--- config.mk ---
export PLATFORM = asap7
export DESIGN_NAME = siso_link_sched_flat
export DESIGN_NICKNAME = d
export VERILOG_FILES = /design/src/rtl/siso_link_sched_if.sv /design/src/rtl/siso_link_sched.sv /design/src/flat_wrapper.sv
export SDC_FILE = /design/constraint.sdc
export NUM_CORES = 1
export LEC_CHECK = 0
export BUFFER_PORTS_ARGS = -buffer_cell BUFx2_ASAP7_75t_R
export CELL_PAD_IN_SITES_DETAIL_PLACEMENT = 1
export CELL_PAD_IN_SITES_GLOBAL_PLACEMENT = 1
export CORE_ASPECT_RATIO = 0.5
export CORE_MARGIN = 1.5
export CORE_UTILIZATION = 47
export CORNER = TC
export DETAILED_ROUTE_END_ITERATION = 7
export PLACE_DENSITY = 0.91
export SLEW_MARGIN = 20
export SYNTH_ARGS = -nofsm -noshare
export SYNTH_HDL_FRONTEND = slang
export SYNTH_SLANG_ARGS = --single-unit
--- constraint.sdc ---
# times in ps, capacitances in fF
create_clock -name clk -period 350 [get_ports clk]
set_clock_uncertainty 15 [all_clocks]
set_input_delay 105 -clock clk [delete_from_list [all_inputs] [get_ports clk]]
set_output_delay 105 -clock clk [all_outputs]
set_load 1 [all_outputs]
--- src/rtl/siso_link_sched_if.sv ---
// Bus bundle for siso_link_sched: requester handshake, SISO link pins and returned-word outputs.
// master = requesters plus external SISO register, slave = the scheduler.
interface siso_link_sched_if #(
    parameter int DATA_W = 8
);
    logic [1:0]        req_valid;
    logic [DATA_W-1:0] req_data0;
    logic [DATA_W-1:0] req_data1;
    logic [1:0]        req_ready;
    logic              shift_en;
    logic              ser_out;
    logic              ser_in;
    logic              busy;
    logic              rx_valid;
    logic [DATA_W-1:0] rx_data;
    logic              rx_src;
    logic              rx_perr;

    modport master (
        output req_valid, req_data0, req_data1, ser_in,
        input  req_ready, shift_en, ser_out, busy, rx_valid, rx_data, rx_src, rx_perr
    );

    modport slave (
        input  req_valid, req_data0, req_data1, ser_in,
        output req_ready, shift_en, ser_out, busy, rx_valid, rx_data, rx_src, rx_perr
    );
endinterface

--- src/rtl/siso_link_sched.sv ---
// Round-robin two-requester scheduler that serializes words MSB-first into an external SISO
// register and captures the loopback. Define SISO_LINK_PARITY_EN to append an even-parity bit.
module siso_link_sched #(
    parameter int DATA_W = 8,
    parameter int DEPTH  = 4
) (
    input  logic             clk,
    input  logic             rst_n,
    siso_link_sched_if.slave bus
);
`ifdef SISO_LINK_PARITY_EN
    localparam int FRAME_LEN = DATA_W + 1;
`else
    localparam int FRAME_LEN = DATA_W;
`endif
    localparam int CNT_MAX = FRAME_LEN + DEPTH - 1;
    localparam int CNT_W   = $clog2(CNT_MAX + 1);

    typedef enum logic [1:0] {IDLE, SHIFT, DONE} state_t;

    state_t               state;
    state_t               state_nxt;
    logic [CNT_W-1:0]     cnt;
    logic                 ptr;
    logic                 grant;
    logic                 xfer;
    logic                 last;
    logic [1:0]           ready;
    logic [DATA_W-1:0]    word;
    logic [FRAME_LEN-1:0] frame;
    logic [FRAME_LEN-2:0] tx_sh;
    logic [FRAME_LEN-2:0] rx_sh;
    logic [FRAME_LEN-1:0] rx_nxt;
    logic                 shift_en_r;
    logic                 ser_out_r;
    logic                 busy_r;
    logic                 rx_valid_r;
    logic                 rx_src_r;
    logic [DATA_W-1:0]    rx_data_r;

    assign last   = (state == SHIFT) && (int'(cnt) == CNT_MAX);
    assign rx_nxt = {rx_sh, bus.ser_in};

`ifdef SISO_LINK_PARITY_EN
    assign frame = {word, ^word};
`else
    assign frame = word;
`endif

    // State register
    always_ff @(posedge clk or negedge rst_n) begin
        if (!rst_n) begin
            state <= IDLE;
        end else begin
            state <= state_nxt;
        end
    end

    // Next-state logic
    always_comb begin
        state_nxt = state;
        case (state)
            IDLE:    if (xfer) state_nxt = SHIFT;
            SHIFT:   if (last) state_nxt = DONE;
            DONE:    state_nxt = IDLE;
            default: state_nxt = IDLE;
        endcase
    end

    // Grant and handshake: the pointer's requester wins if valid, otherwise the other one
    always_comb begin
        grant = bus.req_valid[ptr] ? ptr : ~ptr;
        ready = 2'b00;
        if (state == IDLE && |bus.req_valid) begin
            ready[grant] = 1'b1;
        end
        xfer = |(ready & bus.req_valid);
        word = grant ? bus.req_data1 : bus.req_data0;
    end

    // Serializer / deserializer; outputs are registered from next-state values
    always_ff @(posedge clk or negedge rst_n) begin
        if (!rst_n) begin
            cnt        <= '0;
            ptr        <= 1'b0;
            tx_sh      <= '0;
            rx_sh      <= '0;
            shift_en_r <= 1'b0;
            ser_out_r  <= 1'b0;
            busy_r     <= 1'b0;
            rx_valid_r <= 1'b0;
            rx_src_r   <= 1'b0;
            rx_data_r  <= '0;
        end else begin
            rx_valid_r <= 1'b0;
            shift_en_r <= (state_nxt == SHIFT);
            busy_r     <= (state_nxt != IDLE);
            case (state)
                IDLE: begin
                    if (xfer) begin
                        ser_out_r <= frame[FRAME_LEN-1];
                        tx_sh     <= frame[FRAME_LEN-2:0];
                        rx_src_r  <= grant;
                        ptr       <= ~grant;
                        cnt       <= '0;
                    end
                end
                SHIFT: begin
                    // Once the frame is exhausted, zeros flush the SISO register
                    ser_out_r <= (int'(cnt) + 1 < FRAME_LEN) ? tx_sh[FRAME_LEN-2] : 1'b0;
                    tx_sh     <= tx_sh << 1;
                    if (int'(cnt) >= DEPTH) begin
                        rx_sh <= rx_nxt[FRAME_LEN-2:0];
                    end
                    if (last) begin
                        rx_valid_r <= 1'b1;
                        rx_data_r  <= rx_nxt[FRAME_LEN-1 -: DATA_W];
                    end else begin
                        cnt <= cnt + 1'b1;
                    end
                end
                default: ;
            endcase
        end
    end

`ifdef SISO_LINK_PARITY_EN
    logic rx_perr_r;

    always_ff @(posedge clk or negedge rst_n) begin
        if (!rst_n) begin
            rx_perr_r <= 1'b0;
        end else if (last) begin
            rx_perr_r <= ^rx_nxt;
        end
    end

    assign bus.rx_perr = rx_perr_r;
`else
    assign bus.rx_perr = 1'b0;
`endif

    assign bus.req_ready = ready;
    assign bus.shift_en  = shift_en_r;
    assign bus.ser_out   = ser_out_r;
    assign bus.busy      = busy_r;
    assign bus.rx_valid  = rx_valid_r;
    assign bus.rx_data   = rx_data_r;
    assign bus.rx_src    = rx_src_r;
endmodule

--- src/flat_wrapper.sv ---
// flat-port wrapper written by rule: the top's interface ports become plain ports
module siso_link_sched_flat 
#(
    parameter int DATA_W = 8,
    parameter int DEPTH  = 4
)
  (clk, rst_n, bus_req_valid, bus_req_data0, bus_req_data1, bus_ser_in, bus_req_ready, bus_shift_en, bus_ser_out, bus_busy, bus_rx_valid, bus_rx_data, bus_rx_src, bus_rx_perr);
  siso_link_sched_if #(.DATA_W(DATA_W)) bus_i ();
  input  logic clk;
  input  logic rst_n;
  input wire logic [$bits(bus_i.req_valid)-1:0] bus_req_valid;
  input wire logic [$bits(bus_i.req_data0)-1:0] bus_req_data0;
  input wire logic [$bits(bus_i.req_data1)-1:0] bus_req_data1;
  input wire logic [$bits(bus_i.ser_in)-1:0] bus_ser_in;
  output wire logic [$bits(bus_i.req_ready)-1:0] bus_req_ready;
  output wire logic [$bits(bus_i.shift_en)-1:0] bus_shift_en;
  output wire logic [$bits(bus_i.ser_out)-1:0] bus_ser_out;
  output wire logic [$bits(bus_i.busy)-1:0] bus_busy;
  output wire logic [$bits(bus_i.rx_valid)-1:0] bus_rx_valid;
  output wire logic [$bits(bus_i.rx_data)-1:0] bus_rx_data;
  output wire logic [$bits(bus_i.rx_src)-1:0] bus_rx_src;
  output wire logic [$bits(bus_i.rx_perr)-1:0] bus_rx_perr;
  assign bus_i.req_valid = bus_req_valid;
  assign bus_i.req_data0 = bus_req_data0;
  assign bus_i.req_data1 = bus_req_data1;
  assign bus_i.ser_in = bus_ser_in;
  assign bus_req_ready = bus_i.req_ready;
  assign bus_shift_en = bus_i.shift_en;
  assign bus_ser_out = bus_i.ser_out;
  assign bus_busy = bus_i.busy;
  assign bus_rx_valid = bus_i.rx_valid;
  assign bus_rx_data = bus_i.rx_data;
  assign bus_rx_src = bus_i.rx_src;
  assign bus_rx_perr = bus_i.rx_perr;
  siso_link_sched #(.DATA_W(DATA_W), .DEPTH(DEPTH)) u_core (.clk(clk), .rst_n(rst_n), .bus(bus_i));
endmodule
# Yosys cells after proc, flatten, opt, wreduce, memory -nomap -nowiden
# Index checks and enable logic that the tools add are counted.
# totals
ff_bits	34
inputBits	21
output_inout_bits	16
wordCells	59
# op_classes
n_addsub	2
magnitude_cmp	5
eq_ne	5
muxes	20
bitwise	3
n_reduce_logical	13
# op_table
op	n
$lt A32 B5 Y1 const B	1
$pmux W7 S2	1
$mux W1	8
$mux W4	2
$mux W8	1
$pmux W4 S2	1
$reduce_and A2 Y1	4
$mux W7	1
$mux W2	3
$add A4 B1 Y5 const B	1
$add A4 B1 Y4 const B	1
$eq A2 B1 Y1 const B	2
$eq A4 B4 Y1 const B	1
$ge A4 B3 Y1 const B	1
$lt A1 B2 Y1 const B	2
$pmux W2 S2	1
$reduce_bool A2 Y1	2
$reduce_or A2 Y1	2
$logic_and A1 B1 Y1	3
$reduce_and A3 Y1	1
$and A2 B2 Y2	1
$logic_not A2 Y1	1
$ne A2 B1 Y1 const B	1
$ne A2 B2 Y1 const B	1
4 further kinds	5

# Longest topological paths before layout
# Gate-level depths: netlist of the first run.
# logic_depth
depth_word	13
depth_mapped	6
mapped_depth_nobuf	4

# Worst setup path after synthesis of the first run
# Ideal clock, no wire load.
# synth_timing
path_type	input -> output
start	input bus_req_valid[0]
end	output bus_req_ready[1]
arrival_ps	182.4
t_required_ps	230.0
path_slack_ps	47.6
stages	3
n_path_buf	1
cell_sequence	NAND2x1 AND4x1 BUFx3
# synth_via
elab_chain_len	8
word_cells_on_any_way	11
classes_between	order compare: 2; mux: 6; reduce/logical: 3
# synth_lines
element	line_no	rtl
start: declaration	flat_wrapper.sv:11	input wire logic [$bits(bus_i.req_valid)-1:0] bus_req_valid;
$mux W1 (not written as such) (2 in series)	siso_link_sched.sv:72	grant = bus.req_valid[ptr] ? ptr : ~ptr;
$mux W1	siso_link_sched.sv:72	
$lt A1 B2 Y1 (not written as such) or $ge A1 B1 Y1 (tied branches)	siso_link_sched.sv:75	ready[grant] = 1'b1;
$logic_and A1 B1 Y1 (not written as such)	siso_link_sched.sv:75	
$mux W1 (not written as such)	siso_link_sched.sv:75	
$demux W1 S1	siso_link_sched.sv:75	
$mux W2 (*)	siso_link_sched.sv:74	if (state == IDLE && |bus.req_valid) begin
end: declaration	flat_wrapper.sv:15	output wire logic [$bits(bus_i.req_ready)-1:0] bus_req_ready;
# Mark *: on every way between the ends. The rest lies on a longest branch, timed or not. The select of a mux whose other input is x is not followed.

# Worst setup path in the final report of the first run
# layout_timing
start	register u_core.ptr
end	output bus_req_ready[1]
# layout_via
elab_chain_len	8
word_cells_on_any_way	10
classes_between	order compare: 2; mux: 6; bitwise: 1; reduce/logical: 1
# layout_lines
element	line_no	rtl
start: declaration	siso_link_sched.sv:24	logic ptr;
start signal: assignment	siso_link_sched.sv:104	ptr <= ~grant;
$mux W1 (not written as such) (2 in series)	siso_link_sched.sv:72	
$mux W1 (*)	siso_link_sched.sv:72	
$lt A1 B2 Y1 (not written as such) or $ge A1 B1 Y1 (tied branches)	siso_link_sched.sv:75	
$logic_and A1 B1 Y1 (not written as such)	siso_link_sched.sv:75	
$mux W1 (not written as such)	siso_link_sched.sv:75	
$demux W1 S1 (*)	siso_link_sched.sv:75	
$mux W2 (*)	siso_link_sched.sv:74	
# Marks and branches as above.

==> impl_metrics.ini, run 1 <==
[drt]
avgViaCountPerCell = 6.26
wirelength_um = 449
wire_per_inst_um = 1.75
drtIter0Drc = 43
vias = 1609
drc = 0
first_pass_iters = 2
final_antenna_net_count = 0

[worst_setup_path]
crit_fanout = 4
crit_arrival_ps = 217
crit_type = reg -> out
cp-end-kind = primary output
start_kind = flip-flop
critPathRequiredTime_ps = 230
reg2reg_slack_ps = 87

[die]
die_y_um = 7.99
placementRows = 18
dieArea_um2 = 104
fp.coreArea_um2 = 48.3
die-width_um = 13.0
start_util_pct = 48.5
ios = 37

[cts]
ctsHoldBuffers = 0
cts_tree = done
cts_buffers = 5
clock-sinks = 32
path_clk_slew_ps = 34
clockRootBuffer = BUFx2
cts.htree.levels = 2
ctsResizeCount = 0
clk_latency_ps = 53
postCtsSetupRepairBufs = 0
clockBufferDepth = 2

[sta]
tightest_slew_ps = 141
period_share_pct = 96.2
slew_viol_final = 0
max_freq_mhz = 2970
period_needed_ps = 337
hold_viol = 0
rsz0062_at_grt = false
tns_ps = 0
maxSlewHeadroom_pct = 56.1
finalSetupViolCount = 0

[synth]
yosysWarnings = 1
ys_ff_latch = 32
synthCells = 151
avgSynthCellArea_um2 = 0.155
netlist_area_um2 = 23.4
yosysSeqAreaShare_pct = 51.8
yosysUniqueCellTypes = 31

[grt]
grt_pass1_wl_um = 762
grt_pass1_vias = 1619
grt_max_degree = 33
grt_overflow = 0
track_usage_pct = 5.73

[flow_run]
maxCapViolCount = 0

[status]
outcome = finished, final reports clean

[power_and_ir_drop]
vdd_drop_max_uv = 5300
power.leakage_nw = 19.3
power_density_nw_per_um2 = 17800

[place]
io_buffers = 35
place_area_um2 = 27.8
hpwl_um = 358
place_congestion = 0.484

[final_layout]
final_common_cell = BUFx2
insertedDiodeCount = 0
nNetsFinal = 241
layout_common_cells = 40 x BUFx2, 32 x DFFASRHQNx1, 32 x TIEHIx1
stdcell_area_um2 = 28.5
syn_to_final_growth_pct = 21.8
drive_above_1_share_pct = 37.6

[worst_hold_path]
hold_path.class = reg -> reg
==> cells by family (layout without fill, tap and decap cells) <==
kind of cell           Yosys count  after routing  synth area share [%]
AO/OA/AOI/OAI                   46             46                  23.6
AND/OR/NAND/NOR                 36             36                  14.6
buffers and inverters           35             74                  9.66
flip-flops                      32             32                  51.8
other                            2             33                 0.374
==> layer usage <==
metal | up-vias | track usage (%) | wire length (um)
M5 | 0 | 2.79 | 26
M4 | 26 | 2.56 | 37
M6 | 0 | 0 | 0
M7 | - | 0 | 0
M2 | 894 | 12.0 | 170
M3 | 81 | 10.9 | 214
M1 | 608 | - | -
==> layout make-up <==
cell class | instances | area, um2
clock buffer | 6 | 0.569
clock inverter | 2 | 0.160
timing repair buffer | 39 | 2.90
tie | 33 | 1.44
tap | 36 | 1.05
fill | 373 | 19.8
inverter | 27 | 1.33
sequential | 32 | 12.1
multi-input combinational | 82 | 8.92
==> cells in the mapped netlist <==
master	instances	area, um2
AO21x1	7	0.612
AOI22x1	2	0.292
INVx2	1	0.0583
BUFx3	1	0.0875
AND3x1	3	0.262
NAND2x1	11	0.962
AOI21x1	9	1.05
OR2x2	2	0.175
NOR2x1	5	0.437
BUFx2	4	0.292
AO21x2	1	0.102
BUFx12f	1	0.262
AO221x2	6	0.962
AND2x2	8	0.700
INVx1	24	1.05
INVx3	1	0.0729
TIEHIx1	1	0.0437
OR4x1	1	0.102
OAI21x1	1	0.117
OA22x2	2	0.292
AND4x1	3	0.306
DFFASRHQNx1	32	12.1
OR3x1	2	0.175
AO222x2	1	0.175
AND5x2	1	0.292
OA211x2	2	0.233
OA21x2	10	1.02
TIELOx1	1	0.0437
AO22x1	5	0.656
INVx8	1	0.146
BUFx6f	2	0.292
==> per-stage QoR <==
stage / total power, W / util, % / instances / worst slack [ps] / hold WS (ps)
finish: 0.000509 / 59.0 / 257 / 13.4 / 40.0
floorplan: 0.000404 / - / 182 / 47.6 / 39.8
global route: 0.000531 / 59.0 / 257 / 5.11 / 42.7
global placement: 0.000440 / 57.5 / 249 / 23.3 / 41.6
detailed placement: 0.000447 / 57.5 / 249 / 21.1 / 42.5
CTS: 0.000513 / 59.0 / 257 / 12.3 / 40.5
==> critical path: stages (launching register included) <==
cell         delay (ps)
DFFASRHQNx1          78
NAND2x1              26
AND4x1               37
BUFx2                23
==> sequential cells by signal, summed over array words and instances, names as in the netlist <==
name                 count
u_core.tx_sh             7
u_core.bus.rx_valid      1
u_core.cnt               4
u_core.bus.rx_data       8
u_core.bus.rx_src        1
u_core.bus.busy          1
u_core.bus.ser_out       1
u_core.ptr               1
u_core.state             1
u_core.rx_sh             7
==> path summary, 6_finish.rpt <==
path	end	startpoint	cells after the start
min	u_core.bus.rx_data[0]$_DFFE_PN0P_	u_core.bus.rx_data[0]$_DFFE_PN0P_	1
max in group asynchronous	u_core.ptr$_DFFE_PN0P_	rst_n	1
max	bus_req_ready[1]	u_core.ptr$_DFFE_PN0P_	3
min reg2reg	u_core.bus.rx_data[0]$_DFFE_PN0P_	u_core.bus.rx_data[0]$_DFFE_PN0P_	1
max reg2reg	u_core.tx_sh[2]$_DFFE_PN0P_	u_core.bus.rx_valid$_DFF_PN0_	5
min in group asynchronous	u_core.bus.rx_data[2]$_DFFE_PN0P_	rst_n	1
==> power by group <==
part	leakage, nW	switching (W)	internal, W
sequential	5.66	0.0000381	0.000174
combinational	12.8	0.000111	0.000117
clock	0.827	0.0000397	0.0000290
total	19.3	0.000189	0.000320
(Power assumes the default switching activity.)
==> run 2: changes to the inputs <==
Settings changed: RECOVER_POWER set to 100.
==> run 2 against run 1 <==
Wire length rose by 0.67%. Via count decreased by 0.37%. Non-clock buffer count unchanged. Die area is the same. Cell count unchanged. Design area decreased by 0.82%. Power shrank 0.70%. Maximum frequency barely moved. First-iteration DRC count increased by 30%. Clock power shrank 0.6%. Sequential share of layout area grew 0.35 points. Largest power group unchanged.
==> impl_metrics.ini, run 2 (synthesized netlist as in run 1, its figures left out) <==
[worst_setup_path]
cp_top_family = flip-flops
reg2reg_slack_ps = 48
crit_fanout = 4
path_cells = NAND2x1 > AND4x1 > BUFx2
crit_arrival_ps = 217
path_buf_inv = 1
start_kind = flip-flop
critPathRequiredTime_ps = 230
crit_path_max_incr_delay_ps = 78
r2r-end = u_core.bus.rx_data[7]$_DFFE_PN0P_
ff2ff_path_depth = 3
slowest_stage = DFFASRHQNx1
timing.rr.start = u_core.state[0]$_DFF_PN0_
crit_type = reg -> out
cp-end-kind = primary output

[die]
ios = 37
start_util_pct = 48.5
placementRows = 18
die_y_um = 7.99
dieArea_um2 = 104
fp.coreArea_um2 = 48.3
die-width_um = 13.0

[final_layout]
drive_above_1_share_pct = 36.2
final_common_cell = BUFx2
insertedDiodeCount = 0
stdcell_area_um2 = 28.3
syn_to_final_growth_pct = 20.8
layout_common_cells = 41 x BUFx2, 32 x DFFASRHQNx1, 32 x TIEHIx1
largest_register_ffs = 8
fillCellCount = 375
finalNonFillerCells = 257
nNetsFinal = 241

[power_and_ir_drop]
p_int_w = 0.000319
power.leakage_nw = 19.0
power_frac_seq_pct = 41.8
power_density_nw_per_um2 = 17900
vdd_drop_max_uv = 5300
power.share.clock_pct = 13.5
swShare_pct = 36.8
p_total_w = 0.000505
power_switching_w = 0.000186
comb_power_share_pct = 44.7

[sta]
hold_viol = 0
slew_viol_final = 0
tns_ps = 0
maxSlewHeadroom_pct = 53.7
max_freq_mhz = 2970
period_needed_ps = 337
period_share_pct = 96.2
tightest_slew_ps = 148
hold-worst-slack_ps = 40.2
rsz0062_at_grt = false
finalSetupViolCount = 0

[drt]
drtIter0Drc = 56
drc = 0
vias = 1603
wirelength_um = 452
first_pass_iters = 3
wire_per_inst_um = 1.76
avgViaCountPerCell = 6.24
final_antenna_net_count = 0

[cts]
clockRootBuffer = BUFx2
cts_buffers = 5
clock-sinks = 32
ctsResizeCount = 0
ctsHoldBuffers = 0
cts_tree = done
clk_latency_ps = 52
path_clk_slew_ps = 34
clockBufferDepth = 2
postCtsSetupRepairBufs = 0
cts.htree.levels = 2

[worst_hold_path]
hold_path.class = reg -> reg
holdPathStages = 1
worstHoldStart = u_core.bus.rx_data[0]$_DFFE_PN0P_
worst_hold_path.endpoint = u_core.bus.rx_data[0]$_DFFE_PN0P_

[grt]
track_usage_pct = 5.73
grt_overflow = 0
grt_pass1_vias = 1619
grt_pass1_wl_um = 762
grt_max_degree = 33

[flow_run]
maxCapViolCount = 0

[place]
dp_cells = 249
place_area_um2 = 27.8
hpwl_um = 358
io_buffers = 35
place_congestion = 0.484

[status]
outcome = finished, final reports clean
## run 2: cell type report
type                            count  area, um2  share of cell area (%)
Timing Repair Buffer               39       2.89                    10.2
Tie cell                           33       1.44                    5.11
Multi-Input combinational cell     82       8.73                    30.9
Tap cell                           36       1.05                    3.71
Sequential cell                    32       12.1                    42.9
Clock inverter                      2      0.160                   0.567
Clock buffer                        6      0.569                    2.01
Inverter                           27       1.30                    4.59
## run 2: metrics by stage
| step | worst slack [ps] | utilization, % |
|---|---|---|
| 2_1_floorplan | 47.6 | - |
| 3_3_place_gp | 23.3 | 57.5 |
| 3_5_place_dp | 21.1 | 57.5 |
| 4_1_cts | 12.3 | 59.0 |
| 5_1_grt | 5.14 | 58.5 |
| 6_report | 13.4 | 58.5 |
## run 2: worst register-to-register path: stages, from the launching register on
cell	delay, ps
DFFASRHQNx1	78
INVx1	39
AND5x1	103
OA21x2	49
## run 2: how the worst max path moves through the flow
stage	startpoint	end	slack, ps	depth (start not counted)
finish	u_core.ptr$_DFFE_PN0P_	bus_req_ready[1]	13	3
global route	u_core.ptr$_DFFE_PN0P_	bus_req_ready[1]	5	3
CTS	u_core.ptr$_DFFE_PN0P_	bus_req_ready[1]	12	3
detailed placement	bus_req_valid[1]	bus_req_ready[0]	21	5
global placement	bus_req_valid[1]	bus_req_ready[0]	23	5
floorplan	bus_req_valid[0]	bus_req_ready[1]	48	3
## run 2: power by group through the flow
stage | clock [W] | sequential [W] | combinational [W]
after floorplan | 0 | 0.000210 | 0.000193
after global placement | 0 | 0.000215 | 0.000225
after detailed placement | 0 | 0.000217 | 0.000230
after CTS | 0.0000695 | 0.000213 | 0.000231
after global routing | 0.0000736 | 0.000215 | 0.000240
final | 0.0000683 | 0.000211 | 0.000226
## run 2: metal layers
metal  track usage [%]  routed length [um]  vias to the layer above
M5                2.79                  26                        0
M2                12.0                 170                      892
M1                   -                   -                      608
M4                2.56                  36                       26
M3                10.9                 217                       77
M7                   0                   0                        -
M6                   0                   0                        0
==> run 3: changes to the inputs <==
Settings changed: ABC_AREA set to 1, CORE_UTILIZATION 47 to 48, PLACE_DENSITY 0.91 to 0.92.
==> run 3 against run 2 <==
The flow now finishes with violations (setup timing). First-iteration DRC count decreased by 61%. Die area increased by 10%. Design area increased by 21%. Cell count increased by 24%. Sequential cell count unchanged. Wire length increased by 29%. Synthesized cell count increased by 32%. Critical path depth increased by 1. Non-clock buffer count increased by 10. Clock power increased by 34%. Sequential share of layout area decreased by 7.3 points. Critical path type unchanged. Largest power group unchanged.
==> impl_metrics.ini, run 3 <==
[cts]
ctsHoldBuffers = 0
cts_buffers = 5
clockBufferDepth = 2
path_clk_slew_ps = 23
cts_tree = done
cts.htree.levels = 2
clockRootBuffer = BUFx4
clk_latency_ps = 56
clock-sinks = 32

[worst_setup_path]
timing.rr.start = u_core.bus.rx_valid$_DFF_PN0_
crit_path_max_incr_delay_ps = 87
crit_type = reg -> out
crit_top_cell = NOR2x2
crit_arrival_ps = 230
path_cells = NOR2x1 > NOR2x2 > NOR2x2 > BUFx3
critPathRequiredTime_ps = 230
start_kind = flip-flop
cp_top_family = flip-flops
crit_path_end = bus_req_ready[0]
cp-end-kind = primary output
startpoint = u_core.ptr$_DFFE_PN0P_
path_buf_inv = 1
ff2ff_path_depth = 6
critical_path_depth = 4
reg2reg_slack_ps = 49
r2r-end = u_core.bus.rx_data[0]$_DFFE_PN0P_
slowest_stage = DFFASRHQNx1
crit_fanout = 5

[synth]
synth_flop_cell = DFFASRHQNx1
ys_top_cells_by_count = 35 x INVx1, 32 x DFFASRHQNx1, 26 x NAND2x1, 23 x OAI21x1, 19 x NOR2x1
synth.area.top_cells = DFFASRHQNx1 44%, OAI21x1 9.8%, NAND2x1 8.3%, NOR2x1 6.0%, INVx1 5.6%
yosysUniqueCellTypes = 26
yosysSeqAreaShare_pct = 44.1
synth.top_cell.area_share_pct = 44.1
avgSynthCellArea_um2 = 0.138
yosysMostFrequentCell = INVx1
netlist_area_um2 = 27.5
async_flop_share_pct = 100
synthCells = 199
yosysTopAreaCell = DFFASRHQNx1
ys_ff_latch = 32
yosysWarnings = 1

[drt]
wire_per_inst_um = 1.83
first_pass_iters = 2
drc = 0
vias = 1861
avgViaCountPerCell = 5.83
final_antenna_net_count = 0
wirelength_um = 585
drtIter0Drc = 22

[sta]
rsz0062_at_grt = true
tns_ps = -0.204
max_freq_mhz = 2860
period_share_pct = 100
tightest_slew_ps = 140
finalSetupViolCount = 1
period_needed_ps = 350
fin_ws_ps = -0.204
hold-worst-slack_ps = 41.6
maxSlewHeadroom_pct = 56.4
hold_viol = 0
slew_viol_final = 0

[die]
fp.coreArea_um2 = 54.6
start_util_pct = 50.4
placementRows = 19
dieArea_um2 = 114
ios = 37
die-width_um = 13.7
die_y_um = 8.35

[power_and_ir_drop]
power.leakage_nw = 22.6
power_density_nw_per_um2 = 18500
vdd_drop_max_uv = 6880

[status]
violations = setup timing
outcome = finished, violations left

[flow_run]
maxCapViolCount = 0

[grt]
grt_pass1_vias = 1869
grt_max_degree = 33
track_usage_pct = 6.16
grt_overflow = 0
grt_pass1_wl_um = 897

[final_layout]
fillCellCount = 428
layout_common_cells = 35 x INVx1, 34 x BUFx2, 32 x DFFASRHQNx1, 32 x TIEHIx1, 25 x NAND2x1
finalNonFillerCells = 319
largest_register_ffs = 8
insertedDiodeCount = 0
nNetsFinal = 301
final_common_cell = INVx1
drive_above_1_share_pct = 30.6
syn_to_final_growth_pct = 24.0

[place]
io_buffers = 35
hpwl_um = 416
place_congestion = 0.498
dp_cells = 301

[worst_hold_path]
worstHoldStart = u_core.rx_sh[5]$_DFFE_PN0P_
hold_path.class = reg -> reg
## run 3: cell types whose count changed after synthesis, moves of 5 or more
| cell | previous run | this run |
|---|---|---|
| OAI21x1 | 1 | 23 |
| NAND2x1 | 11 | 26 |
| NOR2x1 | 5 | 19 |
| INVx1 | 24 | 35 |
| AND2x2 | 8 | 2 |
| AO221x2 | 6 | 0 |
| AO22x1 | 5 | 0 |
| NAND2x2 | 0 | 5 |
| NOR2x2 | 0 | 5 |
## run 3: layer usage
metal / vias to the layer above / GRT usage [%] / routed length (um)
M1: 739 / - / -
M2: 1006 / 11.9 / 213
M7: - / 0 / 0
M6: 0 / 0 / 0
M5: 0 / 3.06 / 32
M3: 90 / 13.2 / 301
M4: 26 / 1.92 / 38
## run 3: power by group
| part | internal, W | total [W] | switching [W] |
|---|---|---|---|
| combinational | 0.000141 | 0.000322 | 0.000181 |
| clock | 0.0000514 | 0.0000916 | 0.0000403 |
| sequential | 0.000176 | 0.000217 | 0.0000406 |
## run 3: layout make-up
cell class,instances,area [um2],area share (%)
sequential,32,12.1,35.6
multi-input combinational,120,12.7,37.3
clock inverter,1,0.102,0.300
timing repair buffer,49,3.79,11.1
tie,33,1.44,4.24
tap,38,1.11,3.25
inverter,39,1.87,5.48
clock buffer,7,0.919,2.70
## run 3: worst min-delay path by stage
stage / endpoint / slack, ps / cells after the start
floorplan: u_core.bus.rx_data[2]$_DFFE_PN0P_ / 40 / 1
finish: u_core.bus.rx_data[6]$_DFFE_PN0P_ / 42 / 1
CTS: u_core.bus.rx_data[6]$_DFFE_PN0P_ / 42 / 1
global placement: u_core.bus.rx_data[2]$_DFFE_PN0P_ / 41 / 1
detailed placement: u_core.bus.rx_data[6]$_DFFE_PN0P_ / 42 / 1
global route: u_core.bus.rx_data[6]$_DFFE_PN0P_ / 43 / 1
## run 3: kinds of logic after synthesis
group | Yosys count | synth area share, %
flip-flops | 32 | 44.1
AO/OA/AOI/OAI | 47 | 18.8
other | 2 | 0.318
buffers and inverters | 45 | 10.1
AND/OR/NAND/NOR | 72 | 26.0
XOR/XNOR | 1 | 0.584
## run 3: what timing repair did
action                                 in CTS  in global routing
gates resized for setup                     1                  5
setup endpoints to repair                   2                  2
endpoints found under the hold margin       0                  0
pin swaps                                   1                  7
setup buffers                               4                  6
## run 3: per-stage QoR
stage	setup slack (ps)	total power, W	utilization [%]	cell area [um2]
floorplan	36.4	0.000476	-	28.8
global placement	8.19	0.000512	58.5	31.9
detailed placement	5.16	0.000521	58.5	31.9
CTS	0.0351	0.000619	61.1	33.4
global route	-8.68	0.000654	62.4	34.1
finish	-0.204	0.000630	62.4	34.1
